## config.mk

```make
export PLATFORM = asap7
export DESIGN_NAME = lcd_rtc_display
export DESIGN_NICKNAME = d
export VERILOG_FILES = /design/src/rtl/lcd_rtc_display.sv
export SDC_FILE = /design/constraint.sdc
export NUM_CORES = 1
export LEC_CHECK = 0
export BUFFER_PORTS_ARGS = -buffer_cell BUFx3_ASAP7_75t_R
export CORE_MARGIN = 1
export CORE_UTILIZATION = 30
export CORNER = TC
export CTS_CLUSTER_SIZE = 10
export DETAILED_ROUTE_END_ITERATION = 6
export GPL_TIMING_DRIVEN = 0
export HOLD_SLACK_MARGIN = 10.0
export PLACE_DENSITY = 0.53
export SYNTH_ARGS = -nofsm -noshare
export SYNTH_HDL_FRONTEND = slang
export SYNTH_SLANG_ARGS = --single-unit
export TNS_END_PERCENT = 5
```

## constraint.sdc

```tcl
# times in ps, capacitances in fF
create_clock -name i_clk -period 450 [get_ports i_clk]
set_input_delay 0 -clock i_clk [delete_from_list [all_inputs] [get_ports i_clk]]
set_output_delay 0 -clock i_clk [all_outputs]
set_load 2 [all_outputs]
```

## src/rtl/lcd_rtc_display.sv

```systemverilog
// HH:MM:SS clock with validated time-load and 12/24-hour mode, continuously
// refreshing a 2x16 HD44780 character LCD over an 8-bit bus with a generated E strobe.
module lcd_rtc_display #(
    parameter int TICK_DIV  = 1000,
    parameter int PWR_CYC   = 70,
    parameter int SLOT_CYC  = 4,
    parameter int E_HIGH    = 2,
    parameter int CLR_SLOTS = 8
) (
    input  logic       i_clk,
    input  logic       i_rst,
    input  logic       i_run,
    input  logic       i_mode12,
    input  logic       i_set_stb,
    input  logic [4:0] i_set_hour,
    input  logic [5:0] i_set_min,
    input  logic [5:0] i_set_sec,
    output logic       o_set_err,
    output logic       o_sec_tick,
    output logic       o_init_done,
    output logic       o_lcd_e,
    output logic       o_lcd_rs,
    output logic       o_lcd_rw,
    output logic [7:0] o_lcd_data
);
    localparam int PW  = (TICK_DIV > 1) ? $clog2(TICK_DIV) : 1;
    localparam int CW  = (PWR_CYC > 1) ? $clog2(PWR_CYC) : 1;
    localparam int SW  = $clog2(SLOT_CYC);
    localparam int IW  = $clog2(((CLR_SLOTS > 16) ? CLR_SLOTS : 16) + 1);

    localparam logic [PW-1:0] PRE_MAX  = PW'(TICK_DIV - 1);
    localparam logic [CW-1:0] PWR_MAX  = CW'(PWR_CYC - 1);
    localparam logic [SW-1:0] CYC_MAX  = SW'(SLOT_CYC - 1);
    localparam logic [SW-1:0] E_HI     = SW'(E_HIGH);
    localparam logic [IW-1:0] CLR_LAST = IW'(CLR_SLOTS);
    localparam logic [IW-1:0] COL_LAST = IW'(16);

    typedef enum logic [2:0] {PWRUP, FUNC, DISP, ENTRY, CLEAR, LINE1, LINE2} state_t;

    // ---------------- time of day ----------------
    logic [PW-1:0] r_presc;
    logic [4:0]    r_hour;
    logic [5:0]    r_min, r_sec;
    logic          r_sec_tick, r_set_err;
    logic          w_set_ok;

    assign w_set_ok = (i_set_hour <= 5'd23) && (i_set_min <= 6'd59) && (i_set_sec <= 6'd59);

    // A valid load wins over a coincident tick; the tick is simply lost.
    always_ff @(posedge i_clk or posedge i_rst) begin
        if (i_rst) begin
            r_presc    <= '0;
            r_hour     <= '0;
            r_min      <= '0;
            r_sec      <= '0;
            r_sec_tick <= 1'b0;
            r_set_err  <= 1'b0;
        end else begin
            r_sec_tick <= 1'b0;
            r_set_err  <= 1'b0;
            if (i_set_stb && w_set_ok) begin
                r_hour  <= i_set_hour;
                r_min   <= i_set_min;
                r_sec   <= i_set_sec;
                r_presc <= '0;
            end else begin
                if (i_set_stb) r_set_err <= 1'b1;
                if (i_run) begin
                    if (r_presc == PRE_MAX) begin
                        r_presc    <= '0;
                        r_sec_tick <= 1'b1;
                        if (r_sec == 6'd59) begin
                            r_sec <= '0;
                            if (r_min == 6'd59) begin
                                r_min  <= '0;
                                r_hour <= (r_hour == 5'd23) ? 5'd0 : r_hour + 5'd1;
                            end else begin
                                r_min <= r_min + 6'd1;
                            end
                        end else begin
                            r_sec <= r_sec + 6'd1;
                        end
                    end else begin
                        r_presc <= r_presc + PW'(1);
                    end
                end
            end
        end
    end

    // ---------------- LCD sequencer ----------------
    state_t        r_state, n_state;
    logic [IW-1:0] r_idx, n_idx;
    logic [SW-1:0] r_cyc, n_cyc;
    logic [CW-1:0] r_pwr, n_pwr;
    logic          w_new_slot;

    always_comb begin
        n_state    = r_state;
        n_idx      = r_idx;
        n_cyc      = r_cyc;
        n_pwr      = r_pwr;
        w_new_slot = 1'b0;
        if (r_state == PWRUP) begin
            if (r_pwr == PWR_MAX) begin
                n_state    = FUNC;
                n_idx      = '0;
                n_cyc      = '0;
                w_new_slot = 1'b1;
            end else begin
                n_pwr = r_pwr + CW'(1);
            end
        end else if (r_cyc == CYC_MAX) begin
            w_new_slot = 1'b1;
            n_cyc      = '0;
            n_idx      = r_idx + IW'(1);
            case (r_state)
                FUNC:  n_state = DISP;
                DISP:  n_state = ENTRY;
                ENTRY: begin n_state = CLEAR; n_idx = '0; end
                CLEAR: if (r_idx == CLR_LAST) begin n_state = LINE1; n_idx = '0; end
                LINE1: if (r_idx == COL_LAST) begin n_state = LINE2; n_idx = '0; end
                LINE2: if (r_idx == COL_LAST) begin n_state = LINE1; n_idx = '0; end
                default: begin n_state = PWRUP; n_idx = '0; end
            endcase
        end else begin
            n_cyc = r_cyc + SW'(1);
        end
    end

    // ---------------- character generation from the frame snapshot ----------------
    logic [4:0] r_snap_h;
    logic [5:0] r_snap_m, r_snap_s;
    logic       r_snap_m12;
    logic [4:0] w_h12, w_hd;
    logic       w_pm;
    logic [15:0] w_hh, w_mm, w_ss;
    logic [3:0] w_col;
    logic [7:0] w_l1, w_l2;

    function automatic logic [15:0] f_ascii2(input logic [5:0] v);
        logic [5:0] t;
        logic [5:0] u;
        if      (v >= 6'd50) t = 6'd5;
        else if (v >= 6'd40) t = 6'd4;
        else if (v >= 6'd30) t = 6'd3;
        else if (v >= 6'd20) t = 6'd2;
        else if (v >= 6'd10) t = 6'd1;
        else                 t = 6'd0;
        u = v - (t << 3) - (t << 1);
        return {8'h30 + {2'b00, t}, 8'h30 + {2'b00, u}};
    endfunction

    assign w_h12 = (r_snap_h == 5'd0) ? 5'd12 : (r_snap_h > 5'd12) ? r_snap_h - 5'd12 : r_snap_h;
    assign w_hd  = r_snap_m12 ? w_h12 : r_snap_h;
    assign w_pm  = (r_snap_h >= 5'd12);
    assign w_hh  = f_ascii2({1'b0, w_hd});
    assign w_mm  = f_ascii2(r_snap_m);
    assign w_ss  = f_ascii2(r_snap_s);
    assign w_col = 4'(n_idx - IW'(1));

    always_comb begin
        w_l1 = " ";
        case (w_col)
            4'd4:  w_l1 = w_hh[15:8];
            4'd5:  w_l1 = w_hh[7:0];
            4'd6:  w_l1 = ":";
            4'd7:  w_l1 = w_mm[15:8];
            4'd8:  w_l1 = w_mm[7:0];
            4'd9:  w_l1 = ":";
            4'd10: w_l1 = w_ss[15:8];
            4'd11: w_l1 = w_ss[7:0];
            4'd13: w_l1 = r_snap_m12 ? (w_pm ? "P" : "A") : " ";
            4'd14: w_l1 = r_snap_m12 ? "M" : " ";
            default: w_l1 = " ";
        endcase
    end

    always_comb begin
        w_l2 = " ";
        case (w_col)
            4'd0: w_l2 = "M";
            4'd1: w_l2 = "O";
            4'd2: w_l2 = "D";
            4'd3: w_l2 = "E";
            4'd5: w_l2 = r_snap_m12 ? "1" : "2";
            4'd6: w_l2 = r_snap_m12 ? "2" : "4";
            4'd7: w_l2 = "H";
            default: w_l2 = " ";
        endcase
    end

    // Bus content of the slot being entered; clear's execution slots leave E low.
    logic       w_act, w_rs;
    logic [7:0] w_dat;

    always_comb begin
        w_act = 1'b0;
        w_rs  = 1'b0;
        w_dat = 8'h00;
        case (n_state)
            FUNC:  begin w_act = 1'b1; w_dat = 8'h38; end
            DISP:  begin w_act = 1'b1; w_dat = 8'h0C; end
            ENTRY: begin w_act = 1'b1; w_dat = 8'h06; end
            CLEAR: begin w_act = (n_idx == '0); w_dat = 8'h01; end
            LINE1: begin
                w_act = 1'b1;
                w_rs  = (n_idx != '0);
                w_dat = (n_idx == '0) ? 8'h80 : w_l1;
            end
            LINE2: begin
                w_act = 1'b1;
                w_rs  = (n_idx != '0);
                w_dat = (n_idx == '0) ? 8'hC0 : w_l2;
            end
            default: ;
        endcase
    end

    logic       r_e, r_rs, r_init_done;
    logic [7:0] r_data;

    always_ff @(posedge i_clk or posedge i_rst) begin
        if (i_rst) begin
            r_state     <= PWRUP;
            r_idx       <= '0;
            r_cyc       <= '0;
            r_pwr       <= '0;
            r_e         <= 1'b0;
            r_rs        <= 1'b0;
            r_data      <= 8'h00;
            r_init_done <= 1'b0;
            r_snap_h    <= '0;
            r_snap_m    <= '0;
            r_snap_s    <= '0;
            r_snap_m12  <= 1'b0;
        end else begin
            r_state <= n_state;
            r_idx   <= n_idx;
            r_cyc   <= n_cyc;
            r_pwr   <= n_pwr;
            r_e     <= w_act && (n_state != PWRUP) && (n_cyc != '0) && (n_cyc <= E_HI);
            if (w_new_slot && w_act) begin
                r_rs   <= w_rs;
                r_data <= w_dat;
            end
            if (w_new_slot && n_state == LINE1 && n_idx == '0) begin
                r_snap_h    <= r_hour;
                r_snap_m    <= r_min;
                r_snap_s    <= r_sec;
                r_snap_m12  <= i_mode12;
                r_init_done <= 1'b1;
            end
        end
    end

    assign o_set_err   = r_set_err;
    assign o_sec_tick  = r_sec_tick;
    assign o_init_done = r_init_done;
    assign o_lcd_e     = r_e;
    assign o_lcd_rs    = r_rs;
    assign o_lcd_rw    = 1'b0;
    assign o_lcd_data  = r_data;

endmodule

```

## Word-level counts from Yosys, hierarchy flattened

Index checks and enable logic that the tools add are counted.

- Bits in registers: 75
- Bits in latches: 0
- RAM bits: 0
- Memory bits (read-only): 0
- Output and inout bits: 14
- Logic and storage cells: 191
- Memories: 0

- Add/subtract/negate cells: 21
- Multipliers: 0
- Divide/modulo/power cells: 0
- Magnitude comparators: 19
- Equality and inequality tests: 33
- Shift-type cells: 0
- Mux-type cells: 70
- Bitwise logic cells: 1
- Reduce and logical (&&, ||, !) cells: 29

Operators with widths:

| kind | count |
|---|---|
| 2-to-1 mux 5 bit | 15 |
| one-hot mux 7 bit (9 select lines) | 1 |
| 2-to-1 mux 6 bit | 9 |
| one-hot mux 7 bit (7 select lines) | 1 |
| one-hot mux 8 bit (6 select lines) | 1 |
| adder 6 x 6 -> 7 bit (first input constant) | 6 |
| 2-to-1 mux 3 bit | 11 |
| 2-to-1 mux 10 bit | 3 |
| subtractor 6 bit | 5 |
| equality test 4 bit (second input constant) | 6 |
| greater-or-equal comparator 6 x 5 -> 1 bit (second input constant) | 4 |
| greater-or-equal comparator 6 bit (second input constant) | 4 |
| 2-to-1 mux 2 bit | 10 |
| equality test 3 bit (second input constant) | 6 |
| one-hot mux 3 bit (6 select lines) | 1 |
| equality test 4 x 3 -> 1 bit (second input constant) | 4 |
| 2-to-1 mux 8 bit | 2 |
| one-hot mux 5 bit (3 select lines) | 1 |
| 2-to-1 mux 7 bit | 2 |
| adder 6 x 1 -> 6 bit (second input constant) | 2 |
| equality test 3 x 2 -> 1 bit (second input constant) | 4 |
| equality test 6 bit (second input constant) | 2 |
| greater-or-equal comparator 6 x 4 -> 1 bit (second input constant) | 2 |
| <= comparator 6 bit (second input constant) | 2 |
| 35 further kinds | 69 |

## Logic depth before layout (Yosys ltp)

Gate-level depths: netlist of run 1.

- Depth in word-level cells: 14
- Depth in mapped cells: 13

## Least setup slack after synthesis of run 1

No wires, ideal clock.

- Path kind: flip-flop to flip-flop
- Start point: register r_state[2]
- End point: register r_data[0] (netlist: o_lcd_data[0])
- Arrival: 376.3 ps
- Required time: 421.8 ps
- Setup slack: 45.5 ps
- Cell stages (with the launch flop): 12
- Path buffers: 2
- Cell sequence: DFFASRHQNx1 AND3x1 BUFx3 OR2x2 OR4x1 AND4x2 BUFx6f OR4x1 OA21x2 OR3x1 AND3x1 AOI22x1

- Cells in the longest elaborated chain, start to end: 11
- Elaborated cells on any way between the ends: 51
- Classes of those cells: 1 x add/sub; 25 x eq/ne; 17 x mux; 8 x reduce/logical

RTL lines:

| what | line | source |
|---|---|---|
| start: declaration | 92 | `state_t r_state, n_state;` |
| start signal: assignment | 238 | `r_state <= n_state;` |
| equality test 3 bit (tied with other cells) | 117 | `case (r_state)` |
| OR reduction 2 bit (no source line) | -- |  |
| one-hot mux 5 bit (3 select lines) | 117 |  |
| 2-to-1 mux 5 bit | 113 | `end else if (r_cyc == CYC_MAX) begin` |
| 2-to-1 mux 5 bit | 104 | `if (r_state == PWRUP) begin` |
| subtractor 4 x 1 -> 4 bit | 160 | `assign w_col = 4'(n_idx - IW'(1));` |
| equality test 4 x 3 -> 1 bit / equality test 4 bit (equally long branches) | 164, 181 |  |
| OR reduction 2 bit (no source line) | -- |  |
| one-hot mux 7 bit (9 select lines) | 164 | `case (w_col)` |
| 2-to-1 mux 8 bit | 209 | `w_dat = (n_idx == '0) ? 8'h80 : w_l1;` |
| one-hot mux 8 bit (6 select lines) | 201 | `case (n_state)` |
| end signal: assignment | 245 | `r_data <= w_dat;` |
| end: declaration | 221 | `logic [7:0] r_data;` |

Parallel ways exist; a longest one is shown, timed or not.
A chain may end at the register's enable or synchronous reset.

## Worst setup path after layout of run 1

- Start point: register r_idx[0]
- End point: register r_snap_h[2]

- Cells in the longest elaborated chain, start to end: 8
- Elaborated cells on any way between the ends: 19
- Classes of those cells: 1 x add/sub; 3 x eq/ne; 12 x mux; 3 x reduce/logical

RTL lines:

| what | line | source |
|---|---|---|
| start: declaration | 93 | `logic [IW-1:0] r_idx, n_idx;` |
| start signal: assignment | 239 | `r_idx <= n_idx;` |
| parallel branches: the longest is 7 deep, another holds adder 5 x 1 -> 5 bit | -- |  |
| logical AND 1 bit * | 247 | `if (w_new_slot && n_state == LINE1 && n_idx == '0) begin` |
| end signal: assignment | 248 | `r_snap_h <= r_hour;` |
| end: declaration | 132 | `logic [4:0] r_snap_h;` |

Every way passes the cells marked *.

==> flow_metrics.tcl, run 1 <==
set metrics [dict create \
    p_comb_frac 0.220 \
    wirelength_mm 1.68 \
    die_y_um 18.1 \
    crit_start "r_idx[0]" \
    ys_top_cells_by_area "DFFASRHQNx1, OA21x2, AO21x1, INVx1, OR3x1" \
    whs_ps 13.7 \
    cts_tree "built" \
    ys_warn_count 1 \
    routedWlPerCell_um 1.83 \
    wl_m2_um 683 \
    place_congestion 0.557 \
    crit_fanout 10 \
    ys_seq_area_frac 0.364 \
    synth_compound_area_frac 0.254 \
    total_power_mw 0.380 \
    io_pins 36 \
    start_util 0.305 \
    required_ps 497 \
    cp_cell_sequence "AND3x1 > AND5x1 > OR5x1 > AND4x2 > AND5x2 > AND3x1 > BUFx3 > BUFx3 > OA21x2" \
    grt_pass1_vias 5758 \
    swShare 0.360 \
    synth_area_um2 78.1 \
    ir_drop_mv 1.49 \
    final_cell_count_no_fill 918 \
    synth_ff_type "DFFASRHQNx1" \
    max_slew_margin 0.690 \
    end_kind "flop" \
    dieArea_um2 329 \
    overflow 0 \
    p_leak_nw 85.6 \
    powerDensity_nw_per_um2 3960 \
    hold_start "i_set_hour[4]" \
    io_buffers 34 \
    min_path_type "input pin to flop" \
    yosysTopAreaCellShare 0.364 \
    place_area_um2 88.4 \
    synth_simple_gate_area_frac 0.246 \
    rows 59 \
    post-synth-top-count-cell "INVx1" \
    period_share 0.976 \
    critical_path_buf_inv_count 2 \
    synthAdderAreaFrac 0.00336 \
    ant_nets 0 \
    skew_ps 5.09 \
    route.detailed.drc 0 \
    worst_setup_path_start_kind "flop" \
    r2r_start "r_idx[0]" \
    dr_wl_m3_um 867 \
    area_delta_synth_final_pct 22.9 \
    syn_inst 597 \
    design.core.area_um2 256 \
    rsz0062_at_grt "no" \
    power_switching_mw 0.137 \
    dieWidth_um 18.1 \
    place_inst 825 \
    fin_area_um2 96.0 \
    clkPwrFrac 0.348 \
    worst_path_largest_cell_delay_ps 82 \
    clockBufferDepth 2 \
    max_cap_viol_count 0 \
    final_nets 817 \
    preCtsSetupSlack_ps 13.0 \
    clock_sinks 75 \
    path_class "flop to flop" \
    netlist_top_cells_count "INVx1, DFFASRHQNx1, AO21x1" \
    cts_buffers 9 \
    syn_area_per_cell_um2 0.131 \
    cp_top_family "simple AND/OR/NAND/NOR gates" \
    intPower_mw 0.243 \
    setup_ws_ps 10.6 \
    outcome "complete, no violations" \
    first_pass_iters 3 \
    root_buffer "BUFx4" \
    grt_pass1_wl_mm 2.74 \
    cp.arrival_ps 487 \
    diodes 0 \
    synth_comb_area_leader "compound AO/OA/AOI/OAI gates" \
    clock.fmax_mhz 2280 \
    slew_violations 0 \
    wl_m4_um 106 \
    final_core_util 0.374 \
    setup_viol 0 \
    tightest_slew_ps 99.2 \
    dp_hpwl_mm 1.25 \
    cts.repair.resized 0 \
    synthArstFlopShare 1.00 \
    power_frac_seq 0.432 \
    grt_usage 0.0634 \
    crit_slowest_cell "DFFASRHQNx1" \
    clock_latency_ps 66 \
    fill_cells 1267 \
    yosysUniqueCellTypes 50 \
    drive_above_1_share 0.393 \
    htreeDepth 3 \
    drtIter0Drc 161 \
    vias 6151 \
    synth_xor_area_frac 0.0433 \
    grt_max_degree 30 \
    cts.clk_slew.worst_paths_ps 29 \
    synth_top_area_cell "DFFASRHQNx1" \
    finalHoldViolCount 0 \
    ys_seq_elements 75 \
    finalCriticalPeriod_ps 439 \
    timing.setup.tns_ps 0 \
    via_per_inst 6.70 \
]
flip-flops by register name, summed over array words and instances (netlist names):
| name | cells |
|---|---|
| o_set_err | 1 |
| r_snap_m12 | 1 |
| o_lcd_rs | 1 |
| r_sec | 6 |
| r_min | 6 |
| o_lcd_data | 8 |
| r_hour | 5 |
| r_snap_s | 6 |
| r_snap_m | 6 |
| r_snap_h | 5 |
| o_init_done | 1 |
| o_lcd_e | 1 |
| r_idx | 5 |
| r_cyc | 2 |
| o_sec_tick | 1 |
| r_pwr | 7 |
| r_state | 3 |
| r_presc | 10 |
timing repair:
action	4_1_cts	5_1_grt
setup buffers	0	1
setup endpoints to repair	0	3
hold buffers	75	1
endpoints found under the hold margin	50	14
path summary, 6_finish.rpt:
check                                      to  slack (ps)  depth (start not counted)
worst max register to register    r_snap_h[2]          11                          9
min in group asynchronous           r_hour[2]          28                          7
max in group asynchronous         r_snap_m[5]         367                          7
worst min register to register  o_lcd_data[6]          57                          1
worst min-delay path               o_sec_tick          14                          5
worst max-delay path              r_snap_h[2]          11                          9
worst register-to-register path: cells and delay by family, from the launching register on:
kind / cells / stage delay (ps)
flip-flops: 1 / 82
AND/OR/NAND/NOR: 6 / 243
AO/OA/AOI/OAI: 1 / 29
buffers and inverters: 2 / 67
cell families after synthesis:
logic type,after synthesis
AOI/OAI and AO/OA,179
xor gates and xnor gates,21
adders and majority gates,2
buffers and inverters,117
DFF,75
other,2
and+or+nand+nor,201
routing by layer:
layer / GRT usage / vias up / share of wire
M7: 0 / - / 0
M6: 0 / 0 / 0
M5: 0.0132 / 0 / 0.014
M4: 0.0156 / 21 / 0.063
M3: 0.134 / 273 / 0.52
M2: 0.145 / 3438 / 0.41
M1: - / 2419 / -
power groups by stage:
stage | Sequential, mW | Combinational [mW] | Clock [mW]
after global routing | 0.165 | 0.0882 | 0.143
after CTS | 0.164 | 0.0829 | 0.136
after detailed placement | 0.168 | 0.0683 | 0
final | 0.164 | 0.0835 | 0.132
after global placement | 0.168 | 0.0658 | 0
after floorplan | 0.165 | 0.0559 | 0
final cells by class:
type                       count  area (um^2)  share of cell area
multi-input combinational    403         42.7               0.445
sequential                    75         28.4               0.296
timing repair buffer         113         9.30              0.0969
inverter                      82         3.70              0.0386
tap                          118         3.44              0.0358
tie                           76         3.32              0.0346
buffer                        35         3.16              0.0330
clock buffer                  10         1.12              0.0117
clock inverter                 6        0.787             0.00820
cells in the final DEF, fill, tap and decap left out, drive strengths merged, types with 14 or more instances in the layout:
cell         n
BUF        158
INV         87
DFFASRHQN   75
TIEHI       75
AO21        51
OA21        48
OR3         37
AND2        31
NAND2       27
AND3        25
NOR2        25
OAI21       17
OR4         14
No activity file was read; power rests on OpenSTA's default activity.
==> inputs of run 2 (changes only) <==
--- a/config.mk
+++ b/config.mk
@@ -5,6 +5,7 @@
 export SDC_FILE = /design/constraint.sdc
 export NUM_CORES = 1
 export LEC_CHECK = 0
+export ABC_AREA = 1
 export BUFFER_PORTS_ARGS = -buffer_cell BUFx3_ASAP7_75t_R
 export CORE_MARGIN = 1
 export CORE_UTILIZATION = 30
==> flow_metrics.tcl, run 2 <==
set metrics [dict create \
    vias 6156 \
    layout_commonest_cell "INVx1" \
    cp.arrival_ps 473 \
    synthArstFlopShare 1.00 \
    grt_max_degree 28 \
    whs_ps 15.5 \
    p_leak_nw 90.7 \
    clock_sinks 75 \
    grt_usage 0.0576 \
    fin_area_um2 106 \
    dieWidth_um 19.0 \
    clockBufferDepth 2 \
    required_ps 499 \
    crit_slowest_cell "DFFASRHQNx1" \
    io_pins 36 \
    grt_pass1_wl_mm 2.75 \
    synth_ff_type "DFFASRHQNx1" \
    overflow 0 \
    ant_nets 0 \
    period_share 0.942 \
    yosysTopAreaCellShare 0.326 \
    cts.clk_slew.worst_paths_ps 28 \
    final_core_util 0.371 \
    finalHoldViolCount 0 \
    syn_area_per_cell_um2 0.122 \
    synth_xor_area_frac 0.0350 \
    drtIter0Drc 112 \
    htreeDepth 3 \
    via_per_inst 5.89 \
    netlist_top_cells_count "INVx1, NOR2x1, DFFASRHQNx1" \
    final_cell_count_no_fill 1046 \
    largest_reg_flops 10 \
    place_inst 950 \
    rsz0062_at_grt "no" \
    design.core.area_um2 285 \
    synth_simple_gate_area_frac 0.329 \
    worst_path_largest_cell_delay_ps 73 \
    synth_compound_area_frac 0.221 \
    end_kind "flop" \
    rows 62 \
    path_class "flop to flop" \
    drive_above_1_share 0.271 \
    synth_comb_area_leader "simple AND/OR/NAND/NOR gates" \
    synth_top_area_cell "DFFASRHQNx1" \
    worst_setup_path_start_kind "flop" \
    powerDensity_nw_per_um2 3950 \
    finalCriticalPeriod_ps 424 \
    die_y_um 19.0 \
    fill_cells 1460 \
    post-synth-top-count-cell "INVx1" \
    critical_path_buf_inv_count 3 \
    place_area_um2 97.6 \
    ys_seq_area_frac 0.326 \
    routedWlPerCell_um 1.55 \
    cts_buffers 9 \
    diodes 0 \
    slew_violations 0 \
    ys_top_cells_by_area "DFFASRHQNx1, NOR2x1, NAND2x1, INVx1, OAI21x1" \
    min_path_type "input pin to flop" \
    synthAdderAreaFrac 0 \
    crit_fanout 10 \
    final_cell_mix "INVx1, NOR2x1, BUFx2" \
    largest_register "r_presc" \
    total_power_mw 0.418 \
    dieArea_um2 363 \
    max_cap_viol_count 0 \
    skew_ps 4.85 \
    yosysUniqueCellTypes 39 \
    ys_warn_count 1 \
    place_congestion 0.526 \
    dp_hpwl_mm 1.28 \
    outcome "complete, no violations" \
    first_pass_iters 3 \
    tightest_slew_ps 102 \
    cp_cell_sequence "INVx2 > NOR2x2 > INVx2 > AOI21x1 > NAND2x1 > AND2x2 > NAND2x2 > NOR2x2 > AND3x2 > NAND2x2 > BUFx6f > NAND2x1 > OA21x2" \
    syn_inst 716 \
    max_slew_margin 0.682 \
    cts_tree "built" \
    cp_top_family "simple AND/OR/NAND/NOR gates" \
    final_nets 939 \
    io_buffers 34 \
    wirelength_mm 1.62 \
    root_buffer "BUFx4" \
    synth_area_um2 87.1 \
    start_util 0.306 \
    ir_drop_mv 1.61 \
    clock_latency_ps 66 \
    route.detailed.drc 0 \
    grt_pass1_vias 5855 \
    area_delta_synth_final_pct 21.3 \
    setup_viol 0 \
    ys_seq_elements 75 \
    clock.fmax_mhz 2360 \
]
run 2: final timing paths:
kind                               start       endpoint  slack (ps)  cells past startpoint
max                           r_state[2]    r_snap_s[2]          26                     13
min                        i_set_hour[2]      r_hour[2]          16                      7
max reg2reg                   r_state[2]    r_snap_s[2]          26                     13
min reg2reg                  o_init_done    o_init_done          56                      1
max in group asynchronous          i_rst       r_sec[0]         369                      8
min in group asynchronous          i_rst  o_lcd_data[6]          20                      7
run 2: layout make-up:
type | count | area (um^2) | share of cell area
repair buffers | 116 | 9.59 | 0.0908
clock buffers | 10 | 0.991 | 0.00938
inverters | 126 | 5.63 | 0.0533
multi-input cells | 492 | 51.0 | 0.483
plain buffers | 21 | 2.04 | 0.0193
well taps | 124 | 3.62 | 0.0342
tie cells | 76 | 3.32 | 0.0315
clock inverters | 6 | 0.991 | 0.00938
flip-flops and latches | 75 | 28.4 | 0.269
run 2: kinds of logic after synthesis:
| kind of cell | after synthesis |
|---|---|
| simple gates | 300 |
| compound gates | 173 |
| buf+inv | 147 |
| flops | 75 |
| xor+xnor | 19 |
| other cells | 2 |
run 2: metal layers:
metal / global-route usage / up-vias / wire, um
M1: - / 2620 / -
M2: 0.130 / 3378 / 693
M3: 0.123 / 136 / 846
M4: 0.0150 / 22 / 64
M5: 0.0105 / 0 / 20
M6: 0 / 0 / 0
M7: 0 / - / 0
run 2: worst reg2reg max path, stage delays in order (launching register included):
cell and delay, ps:
DFFASRHQNx1 73, INVx2 32, NOR2x2 31, INVx2 25, AOI21x1 22, NAND2x1 20
AND2x2 37, NAND2x2 20, NOR2x2 16, AND3x2 38, NAND2x2 22, BUFx6f 33
NAND2x1 14, OA21x2 24
run 2: where the power goes:
part | total [mW] | leakage (nW) | internal, mW | switching [mW]
Clock | 0.126 | 1.84 | 0.0459 | 0.0796
Combinational | 0.115 | 77.4 | 0.0610 | 0.0542
Sequential | 0.177 | 11.5 | 0.154 | 0.0233
Total | 0.418 | 90.7 | 0.261 | 0.157
run 2: per-stage QoR:
stage / setup WS, ps / setup TNS (ps)
3_5_place_dp: -12.4 / -46.5
5_1_grt: 1.64 / 0
3_3_place_gp: -14.7 / -65.2
4_1_cts: 7.56 / 0
2_1_floorplan: 34.2 / 0
6_report: 26.3 / 0
run 2: timing repair:
action | in CTS | in global routing
resized for setup | 0 | 2
hold buffers | 69 | 1
endpoints found under the setup margin | 13 | 25
hold endpoints to repair | 69 | 1
pin swaps | 1 | 1
setup buffers | 5 | 5
